File: src/rtl/ctrl_serial2d_if.sv
// Operand handshake and datapath control bundle between a producer and ctrl_serial2d.
// master = producer side (drives operands, observes controls); slave = the sequencer.
interface ctrl_serial2d_if;
   logic [3:0] mode;
   logic       in_valid;
   logic       in_ready;
   logic [7:0] w_in;
   logic [7:0] a_in;
   logic       acc_clr;
   logic [7:0] w;
   logic [7:0] a;
   logic [2:0] w_sel;
   logic [2:0] a_sel;
   logic       sign_ctr;
   logic       shift_ctr;
   logic       rst_mult;
   logic       rst_acc;
   logic       acc_en;
   logic       busy;
   logic       mode_err;

   modport master (
      output mode, in_valid, w_in, a_in, acc_clr,
      input  in_ready, w, a, w_sel, a_sel, sign_ctr, shift_ctr,
             rst_mult, rst_acc, acc_en, busy, mode_err
   );

   modport slave (
      input  mode, in_valid, w_in, a_in, acc_clr,
      output in_ready, w, a, w_sel, a_sel, sign_ctr, shift_ctr,
             rst_mult, rst_acc, acc_en, busy, mode_err
   );
endinterface

File: src/rtl/ctrl_serial2d.sv
// Bit-pair sequencer for the 2D bit-serial MAC: walks the anti-diagonal schedule, acc_en m*n+2 cycles after accept.
// Accepts a new pair only in IDLE or ACC with a legal mode; in_ready is low through LOAD and RUN.
module ctrl_serial2d #(
   parameter int HEADROOM = 4
) (
   input  logic            clk_fast,
   input  logic            rst,
   ctrl_serial2d_if.slave  bus
);

   // HEADROOM only sizes the datapath accumulator; nothing here depends on it.
   if (HEADROOM < 0) begin : g_headroom_negative
   end

   typedef enum logic [1:0] {S_IDLE, S_LOAD, S_RUN, S_ACC} state_t;

   state_t     r_state;
   logic [3:0] r_m, r_n;
   logic [3:0] r_i;
   logic [2:0] r_j;
   logic [7:0] r_w, r_a;
   logic [2:0] r_w_sel, r_a_sel;
   logic       r_sign_ctr, r_shift_ctr, r_rst_mult, r_rst_acc, r_acc_en;

   logic [3:0] w_m, w_n;
   logic       w_mode_err, w_in_ready, w_accept;
   logic [3:0] w_j4, w_jhi, w_nxt_i, w_nxt_jlo, w_nxt_j;
   logic [2:0] w_nxt_asel;
   logic       w_last, w_new_diag, w_nxt_sign;

   always_comb begin
      w_m        = 4'd8;
      w_n        = 4'd8;
      w_mode_err = 1'b0;
      case (bus.mode)
         4'b0000: begin w_m = 4'd8; w_n = 4'd8; end
         4'b0111: begin w_m = 4'd4; w_n = 4'd4; end
         4'b1111: begin w_m = 4'd2; w_n = 4'd2; end
         4'b0001: begin w_m = 4'd8; w_n = 4'd4; end
         4'b0011: begin w_m = 4'd8; w_n = 4'd2; end
         default: w_mode_err = 1'b1;
      endcase
   end

   assign w_in_ready = ((r_state == S_IDLE) || (r_state == S_ACC)) && !w_mode_err;
   assign w_accept   = bus.in_valid && w_in_ready;

   // Next step on the anti-diagonal: advance j until min(i, n-1), then start diagonal i+1 at max(0, i+1-m+1).
   always_comb begin
      w_j4       = {1'b0, r_j};
      w_jhi      = (r_i < (r_n - 4'd1)) ? r_i : (r_n - 4'd1);
      w_last     = (r_i == (r_m + r_n - 4'd2)) && (w_j4 == (r_n - 4'd1));
      w_new_diag = (w_j4 == w_jhi);
      w_nxt_i    = w_new_diag ? (r_i + 4'd1) : r_i;
      w_nxt_jlo  = (w_nxt_i >= r_m) ? (w_nxt_i - r_m + 4'd1) : 4'd0;
      w_nxt_j    = w_new_diag ? w_nxt_jlo : (w_j4 + 4'd1);
      w_nxt_asel = w_nxt_i[2:0] - w_nxt_j[2:0];
      w_nxt_sign = (w_nxt_j == (r_n - 4'd1));
   end

   always_ff @(posedge clk_fast) begin
      if (rst) begin
         r_state     <= S_IDLE;
         r_m         <= 4'd0;
         r_n         <= 4'd0;
         r_i         <= 4'd0;
         r_j         <= 3'd0;
         r_w         <= 8'd0;
         r_a         <= 8'd0;
         r_w_sel     <= 3'd0;
         r_a_sel     <= 3'd0;
         r_sign_ctr  <= 1'b0;
         r_shift_ctr <= 1'b0;
         r_rst_mult  <= 1'b0;
         r_rst_acc   <= 1'b0;
         r_acc_en    <= 1'b0;
      end else begin
         r_rst_acc   <= w_in_ready && bus.acc_clr;
         r_rst_mult  <= 1'b0;
         r_acc_en    <= 1'b0;
         r_w_sel     <= 3'd0;
         r_a_sel     <= 3'd0;
         r_sign_ctr  <= 1'b0;
         r_shift_ctr <= 1'b0;
         case (r_state)
            S_IDLE, S_ACC: begin
               if (w_accept) begin
                  r_state    <= S_LOAD;
                  r_m        <= w_m;
                  r_n        <= w_n;
                  r_w        <= bus.w_in;
                  r_a        <= bus.a_in;
                  r_rst_mult <= 1'b1;
               end else begin
                  r_state <= S_IDLE;
               end
            end
            S_LOAD: begin
               r_state <= S_RUN;
               r_i     <= 4'd0;
               r_j     <= 3'd0;
            end
            S_RUN: begin
               if (w_last) begin
                  r_state  <= S_ACC;
                  r_acc_en <= 1'b1;
               end else begin
                  r_i         <= w_nxt_i;
                  r_j         <= w_nxt_j[2:0];
                  r_w_sel     <= w_nxt_j[2:0];
                  r_a_sel     <= w_nxt_asel;
                  r_sign_ctr  <= w_nxt_sign;
                  r_shift_ctr <= w_new_diag;
               end
            end
            default: r_state <= S_IDLE;
         endcase
      end
   end

   assign bus.in_ready  = w_in_ready;
   assign bus.mode_err  = w_mode_err;
   assign bus.busy      = (r_state != S_IDLE);
   assign bus.w         = r_w;
   assign bus.a         = r_a;
   assign bus.w_sel     = r_w_sel;
   assign bus.a_sel     = r_a_sel;
   assign bus.sign_ctr  = r_sign_ctr;
   assign bus.shift_ctr = r_shift_ctr;
   assign bus.rst_mult  = r_rst_mult;
   assign bus.rst_acc   = r_rst_acc;
   assign bus.acc_en    = r_acc_en;

endmodule

File: src/flat_wrapper.sv
// flat-port wrapper written by rule: the top's interface ports become plain ports
module ctrl_serial2d_flat 
#(
   parameter int HEADROOM = 4
)
  (clk_fast, rst, bus_mode, bus_in_valid, bus_w_in, bus_a_in, bus_acc_clr, bus_in_ready, bus_w, bus_a, bus_w_sel, bus_a_sel, bus_sign_ctr, bus_shift_ctr, bus_rst_mult, bus_rst_acc, bus_acc_en, bus_busy, bus_mode_err);
  ctrl_serial2d_if bus_i ();
  input  logic clk_fast;
  input  logic rst;
  input wire logic [$bits(bus_i.mode)-1:0] bus_mode;
  input wire logic [$bits(bus_i.in_valid)-1:0] bus_in_valid;
  input wire logic [$bits(bus_i.w_in)-1:0] bus_w_in;
  input wire logic [$bits(bus_i.a_in)-1:0] bus_a_in;
  input wire logic [$bits(bus_i.acc_clr)-1:0] bus_acc_clr;
  output wire logic [$bits(bus_i.in_ready)-1:0] bus_in_ready;
  output wire logic [$bits(bus_i.w)-1:0] bus_w;
  output wire logic [$bits(bus_i.a)-1:0] bus_a;
  output wire logic [$bits(bus_i.w_sel)-1:0] bus_w_sel;
  output wire logic [$bits(bus_i.a_sel)-1:0] bus_a_sel;
  output wire logic [$bits(bus_i.sign_ctr)-1:0] bus_sign_ctr;
  output wire logic [$bits(bus_i.shift_ctr)-1:0] bus_shift_ctr;
  output wire logic [$bits(bus_i.rst_mult)-1:0] bus_rst_mult;
  output wire logic [$bits(bus_i.rst_acc)-1:0] bus_rst_acc;
  output wire logic [$bits(bus_i.acc_en)-1:0] bus_acc_en;
  output wire logic [$bits(bus_i.busy)-1:0] bus_busy;
  output wire logic [$bits(bus_i.mode_err)-1:0] bus_mode_err;
  assign bus_i.mode = bus_mode;
  assign bus_i.in_valid = bus_in_valid;
  assign bus_i.w_in = bus_w_in;
  assign bus_i.a_in = bus_a_in;
  assign bus_i.acc_clr = bus_acc_clr;
  assign bus_in_ready = bus_i.in_ready;
  assign bus_w = bus_i.w;
  assign bus_a = bus_i.a;
  assign bus_w_sel = bus_i.w_sel;
  assign bus_a_sel = bus_i.a_sel;
  assign bus_sign_ctr = bus_i.sign_ctr;
  assign bus_shift_ctr = bus_i.shift_ctr;
  assign bus_rst_mult = bus_i.rst_mult;
  assign bus_rst_acc = bus_i.rst_acc;
  assign bus_acc_en = bus_i.acc_en;
  assign bus_busy = bus_i.busy;
  assign bus_mode_err = bus_i.mode_err;
  ctrl_serial2d #(.HEADROOM(HEADROOM)) u_core (.clk_fast(clk_fast), .rst(rst), .bus(bus_i));
endmodule
File: config.mk
export PLATFORM = ihp-sg13g2
export DESIGN_NAME = ctrl_serial2d_flat
export DESIGN_NICKNAME = d
export VERILOG_FILES = /design/src/rtl/ctrl_serial2d_if.sv /design/src/rtl/ctrl_serial2d.sv /design/src/flat_wrapper.sv
export SDC_FILE = /design/constraint.sdc
export NUM_CORES = 1
export LEC_CHECK = 0
export BUFFER_PORTS_ARGS = -buffer_cell sg13g2_buf_2
export CAP_MARGIN = 5
export CORE_MARGIN = 30
export CORE_UTILIZATION = 35
export DETAILED_ROUTE_END_ITERATION = 10
export MAX_ROUTING_LAYER = Metal4
export SYNTH_ARGS = -nofsm -noshare
export SYNTH_HDL_FRONTEND = slang
export SYNTH_SLANG_ARGS = --single-unit
File: constraint.sdc
create_clock -name clk_fast -period 5.1 [get_ports clk_fast]
set_clock_uncertainty 0.15 [all_clocks]
set_input_delay 0.51 -clock clk_fast [delete_from_list [all_inputs] [get_ports clk_fast]]
set_output_delay 0.51 -clock clk_fast [all_outputs]
set_load 0.1 [all_outputs]
==> metrics.log, run 1 <==
[metrics] number of nets in the finished design: about 480
[metrics] placed instance area: approximately 5600 um^2
[metrics] number of hold buffers added after CTS: 0
[metrics] vertical die dimension: 179 um
[metrics] number of buffers inserted by post-CTS setup repair: 0
[metrics] CTS max path bufs: 2
[metrics] ports placed on the boundary: 54
[metrics] element type at the critical path start: flip-flop
[metrics] post-synthesis xor/xnor area fraction: under 10%
[metrics] warning count from the yosys run: 1
[metrics] cell family with the largest share of critical-path delay: compound AO/OA/AOI/OAI gates
[metrics] number of cells produced by synthesis: about 350
[metrics] placeable core region: ~14000 um^2
[metrics] result of the run: finished, final reports clean
[metrics] Worst-Margin Slew: between 500 and 600 ps
[metrics] number of routed nets with antenna violations: 0
[metrics] pin count of the biggest net entering global routing: 9
[metrics] PostCTS Resize Cnt: 0
[metrics] first-pass GRT wire length: 15900 um
[metrics] largest stage delay on the critical path: between 300 and 400 ps
[metrics] RSZ-0062 raised after global routing: no
[metrics] post-synthesis cell type count: 31
[metrics] post-synthesis compound-gate area fraction: between 10% and 20%
[metrics] die area: approximately 32000 um^2
[metrics] largest family of logic cells by synthesized area: simple AND/OR/NAND/NOR gates
[metrics] Final Cycle Share: roughly half
[metrics] remaining design rule violation count: 0
[metrics] Slowest cell on crit path: a221oi_1
[metrics] TritonCTS Buffers: 9
[metrics] number of fill cells in the layout: about 900
[metrics] number of tapcells: 0
[metrics] most common cell after layout, fill and taps aside: nand2_1
[metrics] area of all placed cells without fillers: just under 6000 um^2
[metrics] first-pass detailed-route iteration total: 4
[metrics] Row Count: 31
[metrics] share of the synthesized area in the top cell type: 41.8%
[metrics] Setup TNS Final: 0 ps
[metrics] DR vias: ~2600
[metrics] routed length per placed instance: around 23 um
[metrics] GR Layer Usage Metal4: less than 1%
[metrics] DRC violation total after the first TritonRoute iteration: 127
[metrics] TritonCTS clock tree: built
[metrics] share of cell area taken by muxes after synthesis: 1.47%
[metrics] Inserted Diodes: 0
[metrics] static leakage: 0.519 uW
[metrics] total number of clock tree sinks: between 40 and 50
[metrics] Starting Density: 35.6%
[metrics] reported max-cap violation count: 0
[metrics] Worst IR Drop VDD: about 1.5 mV
[metrics] total area of sequential cells: approximately 2100 um^2
[metrics] Clock Tree Root: buf_4
[metrics] Area growth syn-to-layout: 17.3%
[metrics] max-slew violation count: 0
[metrics] simple-gate portion of the synthesized area: 29.8%
[metrics] Port Buf Inserts: 53
[metrics] placed wire-length estimate: approximately 8300 um
[metrics] mean cell area of the mapped netlist: 14.3 um^2
[metrics] horizontal die dimension: 179 um
[metrics] placer's final routability congestion estimate: about 0.66
[metrics] biggest area contributors in the synthesized netlist: dfrbpq_1, nand2_1, a21oi_1
[metrics] post-layout minimum cycle time: 2610 ps
[metrics] H-tree level count: 3
[metrics] post-synthesis register bit count: 42
[metrics] endpoint arrival time on the critical path: about 2600 ps
[metrics] routed via count divided by cell count: 5.70
[metrics] number of max-fanout violations in the final report: 0
[metrics] relative slew slack: roughly three quarters
[metrics] aggregate global-route resource usage: between 6 and 7%
[metrics] post-CTS clock slew at the launch and capture registers of the worst setup and hold paths: 50 ps
[metrics] top achievable clock speed: approximately 0.38 GHz
[metrics] commonest non-fill, non-tap cells in the layout: nand2_1, buf_2, a21oi_1, dfrbpq_1, tiehi
[metrics] Cell Area, Synth: 4920 um^2
[metrics] Worst setup EP type: flip-flop
[metrics] worst-skew pair later-pin latency: approximately 240 ps
[metrics] class of the worst hold path: flip-flop to flip-flop
[metrics] drt total wl: 10300 um
[metrics] cell type with the highest aggregate area in the netlist: dfrbpq_1
[metrics] total global routing overflow: 0
[metrics] initial antenna violation count: 0
[metrics] most used flip-flop cell after synthesis: dfrbpq_1
[metrics] final number of setup-violating endpoints: 0
[metrics] power per cell area: between 100 and 150 nW/um^2
[metrics] category of the critical setup timing path: flip-flop to flip-flop
[metrics] share of cells above drive strength 1: 14.3%
[metrics] Top Usage Layer GRT: Metal2
[metrics] Global Route Metal2 Usage: 10.1%
[metrics] number of global-route vias before repair: 2577
[metrics] series of cell instances along the critical path: buf_1, xnor2_1, nand4_1, nor3_2, a22oi_1, buf_1, a21o_1, a221oi_1, nand2_1, o21ai_1, xnor2_1, mux2_1
[metrics] part of the Yosys area used for sequential elements: about two fifths
[metrics] combined buffer and inverter count along the critical path: 2
[metrics] Metal3 capacity usage during global routing: ~7.7%
[metrics] Final Hold Violating Endpoints: 0
[metrics] data required time of the worst path: 5070 ps
[metrics] combined area of the multi-input logic cells: between 2000 and 3000 um^2
[metrics] maximum fanout along the worst path: 8
## worst paths after layout
check | depth (start not counted) | end | slack, ps | start
hold reg to reg | 2 | u_core.bus.w[5] | 150 | u_core.bus.w[5]
setup reg to reg | 12 | u_core.bus.a_sel[2] | 2490 | u_core.r_i[0]
hold / removal | 2 | u_core.bus.w[5] | 150 | u_core.bus.w[5]
setup / recovery | 12 | u_core.bus.a_sel[2] | 2490 | u_core.r_i[0]
## registers in the layout (all words and copies together) (netlist names)
signal / count
u_core.bus.a: 8
u_core.bus.a_sel: 3
u_core.bus.acc_en: 1
u_core.bus.rst_acc: 1
u_core.bus.rst_mult: 1
u_core.bus.shift_ctr: 1
u_core.bus.sign_ctr: 1
u_core.bus.w: 8
u_core.bus.w_sel: 3
u_core.r_i: 4
u_core.r_j: 3
u_core.r_m: 3
u_core.r_n: 3
u_core.r_state: 2
## per-stage QoR
stage / hold WS [ps] / instances / setup slack (ps) / utilization (%) / power (uW)
2_1_floorplan: 160 / 386 / 1860 / - / 649
3_3_place_gp: 135 / 441 / 2660 / 40.5 / 688
3_5_place_dp: 142 / 441 / 2570 / 40.5 / 690
4_1_cts: 155 / 456 / 2550 / 41.7 / 839
5_1_grt: 168 / 456 / 2390 / 41.7 / 872
6_report: 150 / 456 / 2490 / 41.7 / 835
## cells by family after synthesis
group	after synthesis
flip-flops	42
AO/OA/AOI/OAI	75
other	1
AND/OR/NAND/NOR	172
buffers and inverters	34
XOR/XNOR	17
multiplexers	4
## report_power, final
part	internal (uW)	switching, uW
combinational	61.9	142
clock	68.4	81.3
sequential	471	9.84
total	602	233
## layer usage
| metal | routed length, um | vias to the layer above |
|---|---|---|
| Metal3 | 5000 | 56 |
| Metal4 | 357 | 0 |
| Metal1 | - | 1386 |
| Metal2 | 4910 | 1155 |
| Metal5 | 0 | - |
## cells in the mapped netlist (all sizes together), types with 2 or more instances
cell type	instances
nor2b	10
a221oi	4
nor4	6
nand2	56
a22oi	5
nand2b	14
nand3	14
nor2	30
buf	22
dfrbpq	42
mux2	4
o21ai	15
xor2	5
xnor2	12
a21o	9
and4	2
nand4	6
and3	2
and2	13
nor3	16
inv	12
a21oi	42
## worst reg2reg max path, delay by kind of cell (launching register included)
| family | cells | stage delay, ps |
|---|---|---|
| buffers and inverters | 2 | 350 |
| XOR/XNOR | 2 | 260 |
| flip-flops | 1 | 240 |
| AO/OA/AOI/OAI | 4 | 780 |
| multiplexers | 1 | 170 |
| AND/OR/NAND/NOR | 3 | 530 |
## layout make-up
type	instances	area share [%]
clock buffer	9	2.26
clock inverter	6	0.566
inverter	12	1.13
multi-input combinational	268	43.8
sequential	42	35.6
tie	42	5.28
timing repair buffer	77	11.3
No activity file was read; power rests on OpenSTA's default activity.
==> inputs of run 2 (changes only) <==
==> constraint.sdc (replaced) <==
create_clock -name clk_fast -period 2.4 [get_ports clk_fast]
set_clock_uncertainty 0.15 [all_clocks]
set_input_delay 0.24 -clock clk_fast [delete_from_list [all_inputs] [get_ports clk_fast]]
set_output_delay 0.24 -clock clk_fast [all_outputs]
set_load 0.1 [all_outputs]
==> run 2 against run 1 <==
Effect of this change: clock power increased by 110%; flip-flop and latch count is the same; first-iteration DRC count is 11% lower; critical path type unchanged; critical endpoint is now u_core.bus.sign_ctr; largest cell class unchanged; largest power group unchanged.
==> metrics.log, run 2 (synthesized netlist as in run 1, its figures left out) <==
[metrics] power per cell area: 302 nW/um^2 (+110%)
[metrics] Area growth syn-to-layout: 19.8%
[metrics] internal power: 1290 uW (+110%)
[metrics] switching power as a share of total power: 27.7% (-0.20 points)
[metrics] number of tapcells: 0 (unchanged)
[metrics] number of fill cells in the layout: 900 (+0.33%)
[metrics] ports placed on the boundary: 54 (unchanged)
[metrics] Final Cycle Share: 92.9% (+42 points)
[metrics] GR Layer Usage Metal4: 0% (-0.21 points)
[metrics] total global routing overflow: 0 (unchanged)
[metrics] Row Count: 31 (unchanged)
[metrics] drt total wl: 10500 um (+2.3%)
[metrics] Hold Crit Endpoint: u_core.bus.w[0]
[metrics] static leakage: 0.513 uW (-1.3%)
[metrics] final number of setup-violating endpoints: 0 (unchanged)
[metrics] routed via count divided by cell count: 5.64 (-1.0%)
[metrics] largest stage delay on the critical path: 280 ps (-60 ps)
[metrics] Metal3 capacity usage during global routing: 7.59% (-0.066 points)
[metrics] post-layout minimum cycle time: 2230 ps (-379 ps)
[metrics] Inserted Diodes: 0 (unchanged)
[metrics] Slowest cell on crit path: dfrbpq_1
[metrics] commonest non-fill, non-tap cells in the layout: buf_2, nand2_1, a21oi_1, dfrbpq_1, tiehi
[metrics] total area of sequential cells: 2060 um^2 (unchanged)
[metrics] placeable core region: 13800 um^2 (unchanged)
[metrics] TritonCTS clock tree: built
[metrics] element type at the critical path start: flip-flop
[metrics] share of cells above drive strength 1: 16.8% (+2.6 points)
[metrics] CTS max path bufs: 2 (unchanged)
[metrics] placed wire-length estimate: 8620 um (+3.9%)
[metrics] DR vias: 2616 (+0.73%)
[metrics] number of max-fanout violations in the final report: 0 (unchanged)
[metrics] Worst setup EP type: flip-flop
[metrics] maximum fanout along the worst path: 8 (unchanged)
[metrics] pin count of the biggest net entering global routing: 9 (unchanged)
[metrics] endpoint arrival time on the critical path: 2190 ps (-390 ps)
[metrics] worst reg-to-reg path cell count: 11 (-1)
[metrics] total number of clock tree sinks: 42 (unchanged)
[metrics] worst-skew pair later-pin latency: 230 ps (about the same)
[metrics] relative slew slack: 88.9% (+13 points)
[metrics] aggregate global-route resource usage: 6.27% (+0.16 points)
[metrics] number of global-route vias before repair: 2604 (+1.0%)
[metrics] reg-to-reg setup timing slack: 170 ps (-2320 ps)
[metrics] Final Hold Violating Endpoints: 0 (unchanged)
[metrics] H-tree level count: 3 (unchanged)
[metrics] TritonCTS Buffers: 9 (unchanged)
[metrics] data required time of the worst path: 2360 ps (-2710 ps)
[metrics] Cell Count, Final, Fillers Out: 464 (+1.8%)
[metrics] Worst-Margin Slew: 278 ps (-316 ps)
[metrics] result of the run: finished, final reports clean
[metrics] category of the critical setup timing path: flip-flop to flip-flop
[metrics] post-CTS clock slew at the launch and capture registers of the worst setup and hold paths: 50 ps (about the same)
[metrics] combined area of the multi-input logic cells: 2570 um^2 (+1.7%)
[metrics] routed length per placed instance: 22.6 um (+0.57%)
[metrics] Clock Tree Root: buf_4
[metrics] die area: 31900 um^2 (unchanged)
[metrics] top achievable clock speed: 0.449 GHz (+17%)
[metrics] RSZ-0062 raised after global routing: no
[metrics] horizontal die dimension: 179 um (unchanged)
[metrics] reported max-cap violation count: 0 (unchanged)
[metrics] combined buffer and inverter count along the critical path: 1 (-1)
[metrics] first-pass GRT wire length: 16200 um (+2.0%)
[metrics] most common cell after layout, fill and taps aside: buf_2
[metrics] number of routed nets with antenna violations: 0 (unchanged)
[metrics] max-slew violation count: 0 (unchanged)
[metrics] start of the worst register-to-register path: u_core.r_i[0]
[metrics] Top Usage Layer GRT: Metal2
[metrics] endpoint of the worst-slack reg-to-reg timing path: u_core.bus.sign_ctr
[metrics] combinational share of power: 24.9% (+0.5 points)
[metrics] first-pass detailed-route iteration total: 4 (unchanged)
[metrics] placer's final routability congestion estimate: 0.679 (+2.2%)
[metrics] Worst IR Drop VDD: 5.71 mV (+280%)
[metrics] Starting Density: 35.6% (unchanged)
[metrics] part of the power in registers: 57.8% (+0.2 points)
[metrics] number of nets in the finished design: 484 (+1.7%)
[metrics] class of the worst hold path: primary input to flip-flop
[metrics] series of cell instances along the critical path: buf_1, a21oi_1, o21ai_1, nand3_1, a22oi_1, a21oi_1, o21ai_1, a21o_1, nand4_1, mux2_1, and4_1
[metrics] remaining design rule violation count: 0 (unchanged)
[metrics] P_sw: 492 uW (+110%)
[metrics] Port Buf Inserts: 53 (unchanged)
[metrics] cell family with the largest share of critical-path delay: compound AO/OA/AOI/OAI gates
[metrics] post-layout util: 42.6% (+0.88 points)
[metrics] placed instance count: 446 (+1.1%)
[metrics] Clk pwr share: 17.3% (-0.7 points)
[metrics] cell depth of the worst min-delay path: 3 (+1)
[metrics] Global Route Metal2 Usage: 10.9% (+0.81 points)
[metrics] initial antenna violation count: 0 (unchanged)
[metrics] vertical die dimension: 179 um (unchanged)
[metrics] DRC violation total after the first TritonRoute iteration: 113 (-11%)
[metrics] startpoint of the worst hold path: bus_w_in[0]
==> run 2: cell count changes in the layout (fill, tap and decap cells not counted), sizes merged <==
cell and change:
buf +6, dlygate4sd3 +2
==> run 2: cell type report <==
cell class | instances | area share (%)
Clock buffer | 9 | 2.22
Clock inverter | 6 | 0.554
Inverter | 12 | 1.11
Multi-Input combinational cell | 268 | 43.6
Sequential cell | 42 | 34.9
Tie cell | 42 | 5.17
Timing Repair Buffer | 85 | 12.4
==> run 2: stage by stage <==
step | hold WS (ps) | power [uW] | area, um^2 | TNS (ps) | setup slack [ps]
floorplan | 160 | 1400 | 5330 | -306 | -16.8
global placement | 136 | 1470 | 5690 | 0 | 221
detailed placement | 143 | 1480 | 5690 | 0 | 143
CTS | 8.85 | 1790 | 5890 | 0 | 124
global route | 0.710 | 1860 | 5890 | 0 | 19.0
finish | 23.8 | 1780 | 5890 | 0 | 171
==> run 2: how the worst max path moves through the flow <==
| stage | from | end | slack [ps] | cells past startpoint |
|---|---|---|---|---|
| 2_1_floorplan | bus_mode[1] | u_core.r_m[1] | -20 | 7 |
| 3_3_place_gp | u_core.r_j[2] | u_core.bus.sign_ctr | 220 | 10 |
| 3_5_place_dp | u_core.r_j[2] | u_core.bus.sign_ctr | 140 | 10 |
| 4_1_cts | u_core.r_i[0] | u_core.bus.sign_ctr | 120 | 11 |
| 5_1_grt | u_core.r_i[0] | u_core.bus.sign_ctr | 20 | 11 |
| 6_report | u_core.r_i[0] | u_core.bus.sign_ctr | 170 | 11 |
==> run 2: timing repair <==
item,CTS,global route
setup buffers,0,1
hold buffers,2,0
resized for setup,0,0
setup endpoints to repair,0,3
endpoints found under the hold margin,2,0
==> run 2: per-layer routing <==
metal / up-vias / wire length [um] / share of wire [%]
Metal5: - / 0 / 0
Metal4: 0 / 396 / 3.8
Metal3: 70 / 5010 / 48
Metal2: 1147 / 5100 / 49
Metal1: 1399 / - / -
==> run 2: power by group through the flow <==
stage | registers [uW] | logic [uW] | clock network (uW)
2_1_floorplan | 1120 | 276 | 0
3_3_place_gp | 1040 | 435 | 0
3_5_place_dp | 1040 | 440 | 0
4_1_cts | 1030 | 444 | 322
5_1_grt | 1030 | 481 | 348
6_report | 1030 | 443 | 308
==> run 2: worst min-delay path, cell delays in order <==
cell	delay, ps
buf_2	60
nand2_2	30
a21oi_1	40
==> inputs of run 3 (changes only) <==
==> constraint.sdc (replaced) <==
create_clock -name clk_fast -period 2.4 [get_ports clk_fast]
set_clock_uncertainty 0.15 [all_clocks]
set_input_delay 0.48 -clock clk_fast [delete_from_list [all_inputs] [get_ports clk_fast]]
set_output_delay 0.48 -clock clk_fast [all_outputs]
set_load 0.1 [all_outputs]
==> run 3 against run 2 <==
Effect of this change: fmax shrank 1.5%; sequential power is essentially flat; combinational power grew 2%; critical path type unchanged; critical endpoint is now u_core.bus.a_sel[2]; largest power group unchanged; highest routed layer unchanged.
==> metrics.log, run 3 (synthesized netlist as in run 1, its figures left out) <==
[metrics] placed instance count: 447 (+0.22%)
[metrics] horizontal die dimension: 179 um (unchanged)
[metrics] Row Count: 31 (unchanged)
[metrics] share of cells above drive strength 1: 18.5% (+1.7 points)
[metrics] Port Buf Inserts: 53 (unchanged)
[metrics] reported max-cap violation count: 0 (unchanged)
[metrics] Clock Tree Root: buf_4
[metrics] H-tree level count: 3 (unchanged)
[metrics] first-pass detailed-route iteration total: 4 (unchanged)
[metrics] number of global-route vias before repair: 2565 (-1.5%)
[metrics] remaining design rule violation count: 0 (unchanged)
[metrics] class of the worst hold path: flip-flop to flip-flop
[metrics] total global routing overflow: 0 (unchanged)
[metrics] first-pass GRT wire length: 16300 um (+0.80%)
[metrics] CTS max path bufs: 2 (unchanged)
[metrics] static leakage: 0.513 uW (about the same)
[metrics] initial antenna violation count: 0 (unchanged)
[metrics] number of fill cells in the layout: 888 (-1.3%)
[metrics] hold slack: 150 ps (+127 ps)
[metrics] total number of clock tree sinks: 42 (unchanged)
[metrics] Power Total: 1790 uW (+0.75%)
[metrics] Final Hold Violating Endpoints: 0 (unchanged)
[metrics] Worst-Margin Slew: 265 ps (-13.4 ps)
[metrics] Cell Count, Final, Fillers Out: 464 (unchanged)
[metrics] die area: 31900 um^2 (unchanged)
[metrics] Area growth syn-to-layout: 20.0%
[metrics] category of the critical setup timing path: flip-flop to flip-flop
[metrics] number of nets in the finished design: 484 (unchanged)
[metrics] vertical die dimension: 179 um (unchanged)
[metrics] wire length on Metal4: 380 um (-4.0%)
[metrics] final number of setup-violating endpoints: 0 (unchanged)
[metrics] ports placed on the boundary: 54 (unchanged)
[metrics] Final Cycle Share: 94.3% (+1.5 points)
[metrics] result of the run: finished, final reports clean
[metrics] number of max-fanout violations in the final report: 0 (unchanged)
[metrics] routed length per placed instance: 23.1 um (+1.8%)
[metrics] number of tapcells: 0 (unchanged)
[metrics] commonest non-fill, non-tap cells in the layout: buf_2, nand2_1, a21oi_1, tiehi, dfrbpq_1
[metrics] Starting Density: 35.6% (unchanged)
[metrics] TritonCTS Buffers: 9 (unchanged)
[metrics] total area of sequential cells: 2060 um^2 (about the same)
[metrics] placed wire-length estimate: 8700 um (+0.93%)
[metrics] placeable core region: 13800 um^2 (unchanged)
[metrics] Worst IR Drop VDD: 5.14 mV (-9.9%)
[metrics] DR vias: 2598 (-0.69%)
[metrics] DRC violation total after the first TritonRoute iteration: 141 (+25%)
[metrics] Routed Metal3 length: 4920 um (-1.8%)
[metrics] combined area of the multi-input logic cells: 2590 um^2 (+0.71%)
[metrics] worst-skew pair later-pin latency: 240 ps (about the same)
[metrics] Worst setup EP type: flip-flop
[metrics] aggregate global-route resource usage: 6.33% (+0.056 points)
[metrics] routed via count divided by cell count: 5.60 (-0.69%)
[metrics] wire length the detailed router placed on Metal2: 5390 um (+5.8%)
[metrics] element type at the critical path start: flip-flop
[metrics] RSZ-0062 raised after global routing: no
[metrics] TritonCTS clock tree: built
[metrics] power per cell area: 303 nW/um^2 (+0.59%)
[metrics] endpoint arrival time on the critical path: 2230 ps (+40 ps)
[metrics] relative slew slack: 89.4% (+0.53 points)
[metrics] maximum fanout along the worst path: 7 (-1)
[metrics] drt total wl: 10700 um (+1.8%)
[metrics] data required time of the worst path: 2370 ps (about the same)
[metrics] post-CTS clock slew at the launch and capture registers of the worst setup and hold paths: 40 ps (about the same)
[metrics] reg-to-reg setup timing slack: 140 ps (-40 ps)
[metrics] top achievable clock speed: 0.442 GHz (-1.5%)
[metrics] pin count of the biggest net entering global routing: 9 (unchanged)
[metrics] Inserted Diodes: 0 (unchanged)
[metrics] number of routed nets with antenna violations: 0 (unchanged)
[metrics] placer's final routability congestion estimate: 0.688 (+1.4%)
[metrics] most common cell after layout, fill and taps aside: buf_2
[metrics] number of hold buffers added after CTS: 0 (-2)
[metrics] max-slew violation count: 0 (unchanged)
[metrics] post-layout minimum cycle time: 2260 ps (+35.0 ps)
[run 3: through the flow]
| step | TNS, ps | setup WS, ps | util [%] | instance area (um^2) |
|---|---|---|---|---|
| after CTS | 0 | 122 | 42.4 | 5870 |
| final | 0 | 136 | 42.7 | 5900 |
| after global placement | 0 | 185 | 41.3 | 5710 |
| after floorplan | -5970 | -257 | - | 5340 |
| after global routing | 0 | 5.45 | 42.7 | 5900 |
| after detailed placement | 0 | 164 | 41.3 | 5710 |
[run 3: final timing paths]
path	from	end	depth (start not counted)
max	u_core.r_i[1]	u_core.bus.a_sel[2]	13
min	u_core.bus.w[2]	u_core.bus.w[2]	2
max reg2reg	u_core.r_i[1]	u_core.bus.a_sel[2]	13
min reg2reg	u_core.bus.w[2]	u_core.bus.w[2]	2
[run 3: critical path, stage by stage, from the launching register on]
cell and delay, ps:
dfrbpq_1 280, buf_1 180, buf_1 140, nor3_1 60
a21oi_1 70, a21o_1 150, a21oi_1 80, a21o_1 140
a221oi_1 210, buf_1 160, nand2_1 100, o21ai_1 130
xnor2_1 120, mux2_1 170
[run 3: report_power, final]
group	internal (uW)	total, uW	switching, uW
clock	145	315	169
combinational	142	451	309
sequential	1000	1030	23.6
[run 3: cell type report]
type / count / share of cell area, %
multi-input cells: 268 / 43.9
flip-flops and latches: 42 / 34.9
repair buffers: 85 / 12.2
tie cells: 42 / 5.16
clock buffers: 9 / 2.21
inverters: 12 / 1.14
clock inverters: 6 / 0.553
[run 3: what timing repair did]
action	CTS	global route
setup buffers	0	2
endpoints found under the setup margin	0	8
endpoints found under the hold margin	0	0
gates resized for setup	0	3
[run 3: per-layer routing]
| metal | track usage (%) | part of all wire [%] |
|---|---|---|
| Metal2 | 10.8 | 50 |
| Metal3 | 7.71 | 46 |
| Metal4 | 0.127 | 3.6 |
| Metal5 | - | 0 |
